===== config.mk =====
export PLATFORM = asap7
export DESIGN_NAME = imem_loader
export DESIGN_NICKNAME = d
export VERILOG_FILES = /design/src/rtl/imem_loader.sv
export SDC_FILE = /design/constraint.sdc
export NUM_CORES = 1
export LEC_CHECK = 0
export BUFFER_PORTS_ARGS = -buffer_cell BUFx2_ASAP7_75t_R
export CAP_MARGIN = 10
export CORE_MARGIN = 1.5
export CORE_UTILIZATION = 59
export CORNER = TC
export CTS_BUF_LIST = BUFx4_ASAP7_75t_R BUFx8_ASAP7_75t_R BUFx16f_ASAP7_75t_R
export CTS_CLUSTER_DIAMETER = 25
export DETAILED_ROUTE_END_ITERATION = 8
export PLACE_DENSITY = 0.86
export SLEW_MARGIN = 10
export SYNTH_ARGS = -nofsm -noshare
export SYNTH_HDL_FRONTEND = slang
export SYNTH_SLANG_ARGS = --single-unit

===== constraint.sdc =====
# times in ps, capacitances in fF
create_clock -name clk -period 520 [get_ports clk]
set_input_delay 104 -clock clk [delete_from_list [all_inputs] [get_ports clk]]
set_output_delay 104 -clock clk [all_outputs]
set_load 2 [all_outputs]

===== src/rtl/imem_loader.sv =====
// Boot loader: parses a length-prefixed byte stream into 32-bit words and writes them to instruction memory.
// Optional trailing checksum byte is enabled by defining LOADER_CHECKSUM_EN.
module imem_loader #(
   parameter int ADDR_W    = 10,
   parameter int BASE_ADDR = 0
) (
   input  logic              clk,
   input  logic              rst_n,
   input  logic              start,
   input  logic              byte_valid,
   input  logic [7:0]        byte_data,
   output logic              byte_ready,
   output logic              mem_we,
   output logic [ADDR_W-1:0] mem_addr,
   output logic [31:0]       mem_wdata,
   output logic              core_hold,
   output logic              done,
   output logic              error
);

   localparam int MAX_WORDS = (1 << ADDR_W) - BASE_ADDR;

   typedef enum logic [2:0] {
      S_IDLE, S_LEN_LO, S_LEN_HI, S_DATA, S_WRITE, S_CHECK, S_DONE, S_ERROR
   } state_t;

   state_t      state;
   logic [7:0]  len_lo;
   logic [15:0] word_cnt;
   logic [15:0] index;
   logic [1:0]  byte_idx;
   logic [31:0] asm_word;
`ifdef LOADER_CHECKSUM_EN
   logic [7:0]  sum;
`endif

   logic        xfer;
   logic [15:0] new_count;
   logic        count_ok;
   logic        last_word;

   assign xfer      = byte_valid & byte_ready;
   assign new_count = {byte_data, len_lo};
   assign count_ok  = (new_count != 16'd0) && (int'(new_count) <= MAX_WORDS);
   assign last_word = (index + 16'd1) == word_cnt;

   // NOTE: every output is a register updated together with the state it belongs to,
   // so each branch sets the outputs that must hold in the state being entered.
   always_ff @(posedge clk or negedge rst_n) begin
      if (!rst_n) begin
         state      <= S_IDLE;
         len_lo     <= '0;
         word_cnt   <= '0;
         index      <= '0;
         byte_idx   <= '0;
         asm_word   <= '0;
`ifdef LOADER_CHECKSUM_EN
         sum        <= '0;
`endif
         byte_ready <= 1'b0;
         mem_we     <= 1'b0;
         mem_addr   <= '0;
         mem_wdata  <= '0;
         core_hold  <= 1'b0;
         done       <= 1'b0;
         error      <= 1'b0;
      end else begin
         case (state)
            S_IDLE, S_DONE, S_ERROR: begin
               if (start) begin
                  state      <= S_LEN_LO;
                  done       <= 1'b0;
                  error      <= 1'b0;
                  index      <= '0;
                  byte_idx   <= '0;
`ifdef LOADER_CHECKSUM_EN
                  sum        <= '0;
`endif
                  core_hold  <= 1'b1;
                  byte_ready <= 1'b1;
               end
            end

            S_LEN_LO: begin
               if (xfer) begin
                  len_lo <= byte_data;
                  state  <= S_LEN_HI;
               end
            end

            S_LEN_HI: begin
               if (xfer) begin
                  if (count_ok) begin
                     word_cnt <= new_count;
                     state    <= S_DATA;
                  end else begin
                     state      <= S_ERROR;
                     error      <= 1'b1;
                     byte_ready <= 1'b0;
                     core_hold  <= 1'b0;
                  end
               end
            end

            // Bytes shift in from the top, so after four the first byte sits in [7:0].
            S_DATA: begin
               if (xfer) begin
                  asm_word <= {byte_data, asm_word[31:8]};
                  byte_idx <= byte_idx + 2'd1;
`ifdef LOADER_CHECKSUM_EN
                  sum      <= sum + byte_data;
`endif
                  if (byte_idx == 2'd3) begin
                     state      <= S_WRITE;
                     byte_ready <= 1'b0;
                     mem_we     <= 1'b1;
                     mem_addr   <= ADDR_W'(BASE_ADDR + int'(index));
                     mem_wdata  <= {byte_data, asm_word[31:8]};
                  end
               end
            end

            S_WRITE: begin
               mem_we <= 1'b0;
               index  <= index + 16'd1;
               if (last_word) begin
`ifdef LOADER_CHECKSUM_EN
                  state      <= S_CHECK;
                  byte_ready <= 1'b1;
`else
                  state      <= S_DONE;
                  done       <= 1'b1;
                  core_hold  <= 1'b0;
`endif
               end else begin
                  state      <= S_DATA;
                  byte_ready <= 1'b1;
               end
            end

`ifdef LOADER_CHECKSUM_EN
            S_CHECK: begin
               if (xfer) begin
                  byte_ready <= 1'b0;
                  core_hold  <= 1'b0;
                  if (byte_data == sum) begin
                     state <= S_DONE;
                     done  <= 1'b1;
                  end else begin
                     state <= S_ERROR;
                     error <= 1'b1;
                  end
               end
            end
`endif

            default: begin
               state      <= S_IDLE;
               byte_ready <= 1'b0;
               mem_we     <= 1'b0;
               core_hold  <= 1'b0;
            end
         endcase
      end
   end

endmodule


# --- Word level (Yosys, flattened, before mapping) ---
# Cells that the tools add are included.
totals:
  register_bits: 124
  latch_bits: 0
  ramBits: 0
  mem_bits_ro: 0
  inputBits: 12
  out_inout_bits: 47
  word_cells: 88
  memories: 0
op_classes:
  add_sub_neg: 2
  n_mul: 0
  n_div: 0
  order_cmp: 1
  eq_ne: 16
  shift: 0
  n_mux: 31
  bitwise_logic: 4
  reduce_logical: 21
op_table:
  columns: ["cell", "n"]
  rows:
  - ["16-bit case mux with 2 select lines", 1]
  - ["3-bit 2-to-1 mux", 7]
  - ["16-bit by 1-bit adder with 16-bit output (second input constant)", 1]
  - ["16-bit == test", 1]
  - ["16-bit by 11-bit less-or-equal comparator with 1-bit output (second input constant)", 1]
  - ["16-bit 2-to-1 mux", 1]
  - ["2-bit != test (second input constant)", 8]
  - ["16-bit nonzero test", 1]
  - ["3-bit case mux with 5 select lines", 1]
  - ["3-bit AND reduction", 5]
  - ["1-bit 2-to-1 mux", 13]
  - ["5-bit AND reduction", 2]
  - ["3-bit == test (second input constant)", 3]
  - ["7-bit AND reduction", 1]
  - ["3-bit by 2-bit == test with 1-bit output (second input constant)", 2]
  - ["1-bit case mux with 2 select lines", 3]
  - ["2-bit AND reduction", 3]
  - ["2-bit nonzero test", 3]
  - ["1-bit case mux with 5 select lines", 1]
  - ["5-bit OR reduction", 1]
  - ["2-bit 2-to-1 mux", 2]
  - ["1-bit case mux with 4 select lines", 1]
  - ["2-bit case mux with 2 select lines", 1]
  - ["4-bit AND reduction", 1]
  - ["9 further kinds", 11]

# --- Depth between registers and ports, before layout ---
# Gate-level depths: netlist of run 1.
depth:
  depth_word: 5
  mapped_depth: 9
  depth_no_buf: 6

# --- Worst setup path before layout of run 1 ---
# Ideal clock, no wire load.
synth_timing:
  kind: "reg2reg"
  start: "reg index[2]"
  end: "reg state[2]"
  setup_time_ps: 28.5
  arrival_ps: 353.7
  t_required_ps: 491.5
  setup_slack_ps: 137.7
  stages_incl_launch_ff: 8
  n_path_buf: 1
  period_less_slack_ps: 382.3
  cell_sequence: "DFFASRHQNx1 OR5x1 BUFx6f OR4x2 XNOR2x1 OR5x1 OR5x2 AOI22x1"
synth_via:
  elab_chain_cells: 4
synth_rtl:
  columns: ["element", "line_no", "rtl"]
  rows:
  - ["start: declaration", "30", "logic [15:0] index;"]
  - ["start signal: assignment", "125", "index <= index + 16'd1;"]
  - ["16-bit by 1-bit adder with 16-bit output", "45", "assign last_word = (index + 16'd1) == word_cnt;"]
  - ["16-bit == test", "45", null]
  - ["3-bit 2-to-1 mux", "126", "if (last_word) begin"]
  - ["3-bit case mux with 5 select lines", "68", "case (state)"]
  - ["end signal: assignment", "51", "state <= S_IDLE;"]
  - ["end signal: assignment", "71", "state <= S_LEN_LO;"]
  - ["end signal: assignment", "131", "state <= S_DONE;"]
  - ["end: declaration", "27", "state_t state;"]
# Every way passes these cells.
# A chain may end at the register's enable or synchronous reset.

# --- Worst setup path after layout of run 1 ---
layout_timing:
  start: "reg index[2]"
  end: "reg byte_ready"
layout_via:
  elab_chain_cells: 4
layout_rtl:
  columns: ["element", "line_no", "rtl"]
  rows:
  - ["16-bit by 1-bit adder with 16-bit output", "45", null]
  - ["16-bit == test", "45", null]
  - ["2-bit != test (no line)", null, null]
  - ["7-bit AND reduction (no line)", null, null]
  - ["end signal: assignment", "60", "byte_ready <= 1'b0;"]
  - ["end signal: assignment", "80", "byte_ready <= 1'b1;"]
  - ["end signal: assignment", "99", "byte_ready <= 1'b0;"]
  - ["end: declaration", "12", "output logic byte_ready,"]
# Every way passes these cells.

==> flow_summary.ini, run 1 <==
[cts]
cts.sinks = 116
cts-buffers-inserted = 17
clk_latency_ps = 106
cts_resized = 0
holdBufCountCts = 0
path_clk_slew_ps = 13
cts_setup_buffers = 0
cts_buffer_depth = 2
tritoncts = built
cts_root_buf = BUFx4
htreeDepth = 4

[critical_path]
critPathRequiredTime_ps = 615
critPathKind = reg2reg
cp-end-kind = flip-flop
start_kind = flip-flop
critical_path.startpoint = index[2]$_DFFE_PN0P_
r2r_start = index[2]$_DFFE_PN0P_
worstRegToRegCells = 6
arrival_ps = 547
crit_fanout = 15

[logic_synthesis]
ys_ff_latch = 116
ys_seq_area_share_pct = 50.1
yosysTopAreaCellShare_pct = 50.1
yosys.area.top_type = DFFASRHQNx1
ys_async_sr_fraction_pct = 100
synth_top_flop_cell = DFFASRHQNx1
synthTopCellsByArea = DFFASRHQNx1 50%, AOI21x1 7.3%, AND3x1 4.6%
synth.distinct_cells = 38
synth_cells = 592
syn_area_per_cell_um2 = 0.148
syn_area_um2 = 87.8
yosysWarnings = 1

[sta]
fin_skew_ps = 6.62
post-route-min-period_ps = 452
period_share_pct = 87.0
maxSlewViolCount = 0
finalHoldWorstSlack_ps = 9.70
finalSetupTns_ps = 0
worst_slew_pin_slew_ps = 166
setup_viol = 0
max_slew_margin_pct = 48.1
rsz0062_at_grt = false
hold_violations = 0
fmax_mhz = 2210

[detailed_routing]
drtPass1Iterations = 4
wl_mm = 1.68
wire_per_inst_um = 1.96
drc = 0
num_vias = 6090
drt-initial-drc-count = 191
viasPerCell = 7.12
antenna_left = 0

[power_and_ir_drop]
p_per_area_nw_per_um2 = 10200
ir_drop_v = 0.00346
p_leak_nw = 81.3

[grt]
grt_pass1_vias = 5506
grt_max_degree = 78
grt_use_total_pct = 9.16
grt_pass1_wl_mm = 2.74
grt_overflow = 0

[die]
io_pins = 59
die_height_um = 15.2
dieArea_um2 = 231
start_util_pct = 60.9
fp.coreArea_um2 = 144
dieWidth_um = 15.2
rows = 44

[layout]
syn_to_final_growth_pct = 19.0
nFillCells = 645
final_layout_size_suffix_gt1_share_pct = 26.6
finalNetCount = 767
final_cell_mix = 116 x DFFASRHQNx1, 116 x TIEHIx1, 75 x INVx1
antenna_cells = 0

[min_path]
hold_path.class = in2async

[job]
maxCapViolCount = 0

[placed_design]
portBuffers = 58
place_congestion = 0.544
dpl.hpwl_mm = 1.20

[run_status]
outcome = complete, no violations
[state kept, by name, summed over array words and instances, names as in the netlist]
register    count
asm_word       24
byte_idx        2
byte_ready      1
core_hold       1
done            1
error           1
index          16
len_lo          8
mem_addr       10
mem_wdata      32
mem_we          1
state           3
word_cnt       16
[final timing paths]
path	to	slack (ps)
max	byte_ready$_DFFE_PN0P_	68
min	index[14]$_DFFE_PN0P_	10
max reg2reg	byte_ready$_DFFE_PN0P_	68
min reg2reg	asm_word[12]$_DFFE_PN0P_	58
max in group asynchronous	asm_word[8]$_DFFE_PN0P_	385
min in group clk	asm_word[30]$_DFFE_PN0P_	28
[layout make-up]
cell class	instances	area (µm²)	area share, %
Multi-Input combinational cell	365	37.9	36.3
Clock inverter	8	0.612	0.586
Tap cell	88	2.57	2.45
Clock buffer	23	6.14	5.87
Tie cell	116	5.07	4.85
Inverter	75	3.28	3.14
Timing Repair Buffer	64	5.00	4.78
Sequential cell	116	44.0	42.1
[metal layers]
layer	up-vias	routed length [µm]	global-route usage (%)
M1	2203	-	-
M2	3382	588	21.1
M3	460	852	18.5
M4	45	200	2.63
M5	0	39	2.50
M6	0	0	0
M7	-	0	0
[where the power goes]
part	leakage [nW]	switching, mW	total, mW	internal, mW
sequential	20.9	0.0652	0.387	0.321
combinational	50.2	0.160	0.299	0.139
clock	10.2	0.125	0.380	0.255
[worst max-delay path, cell delays in order (launching register included)]
cell         delay [ps]
DFFASRHQNx1          83
OR5x1                98
OR3x2                80
OR3x1                38
AO222x2              43
OR5x2                63
OA211x2              36
[cells by family (layout without fill, tap and decap cells)]
kind of cell	after synthesis	after routing	share of synthesized area, %
compound gates	168	168	21.6
other cells	1	116	0.0498
buf+inv	110	170	6.72
xor+xnor	14	14	2.57
simple gates	183	183	19.0
flops	116	116	50.1
[through the flow]
| stage | power [mW] | worst slack [ps] | std cells | util (%) | instance area, µm² |
|---|---|---|---|---|---|
| after CTS | 1.07 | 69.5 | 855 | 72.4 | 105 |
| after detailed placement | 0.687 | 75.6 | 824 | 67.8 | 97.8 |
| after floorplan | 0.630 | 138 | 707 | - | 92.9 |
| after global routing | 1.10 | 58.8 | 855 | 72.4 | 105 |
| after global placement | 0.680 | 83.4 | 824 | 67.8 | 97.8 |
| final | 1.07 | 67.6 | 855 | 72.4 | 105 |
[cell usage after synthesis, types with 2 or more instances]
| cell | instances |
|---|---|
| OR3x1 | 19 |
| DFFASRHQNx1 | 116 |
| NAND2x1 | 27 |
| AO32x1 | 3 |
| XOR2x2 | 4 |
| AO33x2 | 2 |
| AND2x2 | 39 |
| NOR2x1 | 23 |
| XNOR2x2 | 9 |
| AO211x2 | 2 |
| AND3x1 | 46 |
| AOI21x1 | 55 |
| AO221x1 | 5 |
| NAND3x1 | 3 |
| OA21x2 | 29 |
| INVx1 | 75 |
| OR4x1 | 9 |
| AO21x1 | 44 |
| BUFx2 | 34 |
| OAI21x1 | 11 |
| OR2x2 | 7 |
| OR5x1 | 3 |
| AO31x2 | 3 |
| NOR3x1 | 2 |
| OA211x2 | 9 |
No activity file was read; power rests on OpenSTA's default activity.
==> inputs of run 2 (changes only) <==
--- a/config.mk
+++ b/config.mk
@@ -7,8 +7,10 @@
 export LEC_CHECK = 0
 export BUFFER_PORTS_ARGS = -buffer_cell BUFx2_ASAP7_75t_R
 export CAP_MARGIN = 10
+export CELL_PAD_IN_SITES_DETAIL_PLACEMENT = 1
+export CELL_PAD_IN_SITES_GLOBAL_PLACEMENT = 2
 export CORE_MARGIN = 1.5
-export CORE_UTILIZATION = 59
+export CORE_UTILIZATION = 41
 export CORNER = TC
 export CTS_BUF_LIST = BUFx4_ASAP7_75t_R BUFx8_ASAP7_75t_R BUFx16f_ASAP7_75t_R
 export CTS_CLUSTER_DIAMETER = 25
==> flow_summary.ini, run 2 (same netlist as run 1, synthesis figures left out) <==
[sta]
worst_slew_pin_slew_ps = 186
fmax_mhz = 2230
fin_skew_ps = 6.52
maxSlewViolCount = 0
period_share_pct = 86.3
setup_viol = 0
finalHoldWorstSlack_ps = 17.0
finalSetupTns_ps = 0
max_slew_margin_pct = 41.8
rsz0062_at_grt = false
post-route-min-period_ps = 449
hold_violations = 0
layout_setup_ws_ps = 71.3

[layout]
antenna_cells = 0
finalNetCount = 770
final_layout_size_suffix_gt1_share_pct = 26.9
max_flop_register = mem_wdata
syn_to_final_growth_pct = 19.6
final_cells = 876
final_cell_mix = 116 x DFFASRHQNx1, 116 x TIEHIx1, 75 x INVx1
reg_top3 = mem_wdata x32, asm_word x24
largest_reg_flops = 32

[critical_path]
r2r_start = index[1]$_DFFE_PN0P_
crit_buf_inv = 1
ff2ff_setup_slack_ps = 71
worstRegToRegCells = 7
arrival_ps = 543
critPathRequiredTime_ps = 614
r2r_end = byte_ready$_DFFE_PN0P_
critical_path.top_delay_family = simple AND/OR/NAND/NOR gates
cp-end-kind = flip-flop
cp_slowest_cell = OR5x1
crit_path_max_incr_delay_ps = 88
crit_fanout = 12
crit_chain = OR5x1 -> BUFx3 -> OA211x2 -> OR4x1 -> OR5x1 -> OR5x2 -> OA211x2
critPathKind = reg2reg
start_kind = flip-flop

[power_and_ir_drop]
p_per_area_nw_per_um2 = 10100
p_leak_nw = 81.3
ir_drop_v = 0.00279

[grt]
grt_overflow = 0
grt_max_degree = 75
grt_use_total_pct = 7.53
grt_pass1_vias = 5726
grt_pass1_wl_mm = 2.99

[detailed_routing]
drtPass1Iterations = 3
viasPerCell = 6.83
antenna_left = 0
num_vias = 5979
wl_mm = 1.87
drc = 0
drt-initial-drc-count = 113
wire_per_inst_um = 2.14

[placed_design]
placed_cells = 845
place_ws_ps = 78.9
dpl.hpwl_mm = 1.34
place_congestion = 0.566
portBuffers = 58

[cts]
holdBufCountCts = 0
cts_buffer_depth = 2
htreeDepth = 4
path_clk_slew_ps = 14
cts.sinks = 116
tritoncts = built
cts_resized = 0
clk_latency_ps = 105
cts_setup_buffers = 0
cts_root_buf = BUFx4
cts-buffers-inserted = 17

[min_path]
hold_path.class = in2async

[job]
maxCapViolCount = 0

[die]
fp.coreArea_um2 = 209
die_height_um = 17.6
dieArea_um2 = 311
dieWidth_um = 17.6
start_util_pct = 42.1
io_pins = 59
rows = 53

[run_status]
outcome = complete, no violations
-- run 2: changes by cell type in the layout (fill, tap and decap cells not counted), sizes merged --
cell / previous run / this run
BUF: 87 / 89
INV: 83 / 84
-- run 2: where the power goes --
| group | leakage, nW | internal [mW] | switching, mW |
|---|---|---|---|
| combinational | 50.6 | 0.139 | 0.161 |
| sequential | 20.9 | 0.321 | 0.0639 |
| clock | 9.86 | 0.246 | 0.127 |
| total | 81.3 | 0.707 | 0.352 |
-- run 2: layout make-up --
class	count	area [µm²]
clock buffer	22	5.89
clock inverter	9	0.671
fill	1373	104
inverter	75	3.28
multi-input combinational	365	37.9
sequential	116	44.0
tap	106	3.09
tie	116	5.07
timing repair buffer	67	5.15
-- run 2: metal layers --
layer / routed length [µm] / GRT usage [%] / up-vias
M1: - / - / 2208
M2: 712 / 16.6 / 3485
M3: 993 / 16.1 / 234
M4: 119 / 1.99 / 52
M5: 45 / 1.80 / 0
M6: 0 / 0 / 0
M7: 0 / 0 / -
-- run 2: how the worst max path moves through the flow --
stage	end	depth (start not counted)	slack (ps)	startpoint
3_5_place_dp	byte_ready$_DFFE_PN0P_	7	79	index[1]$_DFFE_PN0P_
3_3_place_gp	byte_ready$_DFFE_PN0P_	7	86	index[1]$_DFFE_PN0P_
6_report	byte_ready$_DFFE_PN0P_	7	71	index[1]$_DFFE_PN0P_
4_1_cts	byte_ready$_DFFE_PN0P_	7	73	index[1]$_DFFE_PN0P_
5_1_grt	byte_ready$_DFFE_PN0P_	7	62	index[1]$_DFFE_PN0P_
2_1_floorplan	state[2]$_DFFE_PN0P_	7	138	index[2]$_DFFE_PN0P_
-- run 2: per-stage QoR --
stage	area (µm²)	total power [mW]	util [%]
floorplan	92.9	0.630	-
CTS	105	1.07	50.3
global placement	98.5	0.685	47.2
detailed placement	98.5	0.691	47.2
global route	105	1.09	50.3
finish	105	1.06	50.3
==> inputs of run 3 (changes only) <==
--- a/config.mk
+++ b/config.mk
@@ -15,6 +15,7 @@
 export CTS_BUF_LIST = BUFx4_ASAP7_75t_R BUFx8_ASAP7_75t_R BUFx16f_ASAP7_75t_R
 export CTS_CLUSTER_DIAMETER = 25
 export DETAILED_ROUTE_END_ITERATION = 8
+export GPL_TIMING_DRIVEN = 0
 export PLACE_DENSITY = 0.86
 export SLEW_MARGIN = 10
 export SYNTH_ARGS = -nofsm -noshare
==> flow_summary.ini, run 3 (same netlist as run 1, synthesis figures left out) <==
[critical_path]
r2r_end = byte_ready$_DFFE_PN0P_
r2r_start = index[2]$_DFFE_PN0P_
critPathRequiredTime_ps = 615
worstRegToRegCells = 7
cp-end-kind = flip-flop
arrival_ps = 507
start_kind = flip-flop
ff2ff_setup_slack_ps = 109
critPathKind = reg2reg
crit_fanout = 10

[sta]
post-route-min-period_ps = 411
maxSlewViolCount = 0
layout_setup_ws_ps = 109
worst_slew_pin_slew_ps = 108
period_share_pct = 79.1
fmax_mhz = 2430
fin_skew_ps = 7.81
setup_viol = 0
finalSetupTns_ps = 0
finalHoldWorstSlack_ps = 7.62
rsz0062_at_grt = false
max_slew_margin_pct = 66.4
hold_violations = 0

[layout]
fin_area_um2 = 108
fin_util_pct = 51.6
final_layout_size_suffix_gt1_share_pct = 29.4
final_cell_mix = 116 x DFFASRHQNx1, 116 x TIEHIx1, 91 x BUFx2
antenna_cells = 0
finalNetCount = 798
syn_to_final_growth_pct = 22.5
max_flop_register = mem_wdata
seq_area_um2 = 44.0
final_cells = 904
multi_input_area_um2 = 37.9
reg_top3 = mem_wdata x32, asm_word x24
nFillCells = 1398
largest_reg_flops = 32

[detailed_routing]
wire_per_inst_um = 2.25
num_vias = 6142
wl_mm = 2.04
drt-initial-drc-count = 105
drc = 0
antenna_left = 0
viasPerCell = 6.79
drtPass1Iterations = 4

[die]
dieArea_um2 = 311
die_height_um = 17.6
start_util_pct = 42.1
rows = 53
dieWidth_um = 17.6
fp.coreArea_um2 = 209
io_pins = 59

[cts]
cts_root_buf = BUFx4
htreeDepth = 4
cts.sinks = 116
cts-buffers-inserted = 17
cts_buffer_depth = 2
path_clk_slew_ps = 14
cts_setup_buffers = 0
clk_latency_ps = 108
tritoncts = built
holdBufCountCts = 0
cts_resized = 0

[power_and_ir_drop]
ir_drop_v = 0.00324
p_per_area_nw_per_um2 = 9990
p_leak_nw = 85.3
finalPower_mw = 1.07

[min_path]
hold_path.class = in2async

[grt]
grt_overflow = 0
grt_use_total_pct = 8.16
grt_pass1_vias = 5962
grt_max_degree = 54
grt_pass1_wl_mm = 3.20

[placed_design]
place_congestion = 0.545
placed_area_um2 = 101
place_ws_ps = 114
dpl.hpwl_mm = 1.53
portBuffers = 58
placed_cells = 873

[run_status]
outcome = complete, no violations

[job]
maxCapViolCount = 0
==> run 3: cell types whose count changed in the layout (fill, tap and decap cells not counted), sizes merged <==
cell	delta
BUF	+25
INV	+3
==> run 3: per-layer routing <==
layer | GRT usage, % | wire, µm | up-vias
M6 | 0 | 0 | 0
M7 | 0 | 0 | -
M2 | 17.6 | 765 | 3544
M1 | - | - | 2264
M5 | 1.59 | 40 | 0
M3 | 18.1 | 1100 | 288
M4 | 2.20 | 134 | 46
==> run 3: final cells by class <==
cell class / count / share of cell area, %
Buffer: 35 / 2.44
Clock inverter: 12 / 0.935
Inverter: 75 / 3.05
Timing Repair Buffer: 60 / 4.77
Tap cell: 106 / 2.87
Clock buffer: 19 / 5.12
Sequential cell: 116 / 40.9
Tie cell: 116 / 4.71
Multi-Input combinational cell: 365 / 35.2
==> run 3: worst max-delay path: stages, from the launching register on <==
cell and delay [ps]:
DFFASRHQNx1 85, OR5x1 60, BUFx6f 26, OR4x2 58
XNOR2x1 26, OR5x1 44, OR5x2 64, OA211x2 36
==> run 3: worst max path at each step <==
stage,startpoint,end,cells after the start,slack (ps)
floorplan,index[2]$_DFFE_PN0P_,state[2]$_DFFE_PN0P_,7,138
global placement,index[2]$_DFFE_PN0P_,state[2]$_DFFE_PN0P_,7,116
detailed placement,index[2]$_DFFE_PN0P_,state[2]$_DFFE_PN0P_,7,114
CTS,index[2]$_DFFE_PN0P_,byte_ready$_DFFE_PN0P_,7,109
global route,index[2]$_DFFE_PN0P_,byte_ready$_DFFE_PN0P_,7,101
finish,index[2]$_DFFE_PN0P_,byte_ready$_DFFE_PN0P_,7,109
==> run 3: report_power, final <==
group	internal (mW)	switching [mW]	total, mW	leakage, nW
clock network	0.238	0.135	0.373	9.81
logic	0.149	0.176	0.325	54.6
registers	0.321	0.0556	0.377	20.9
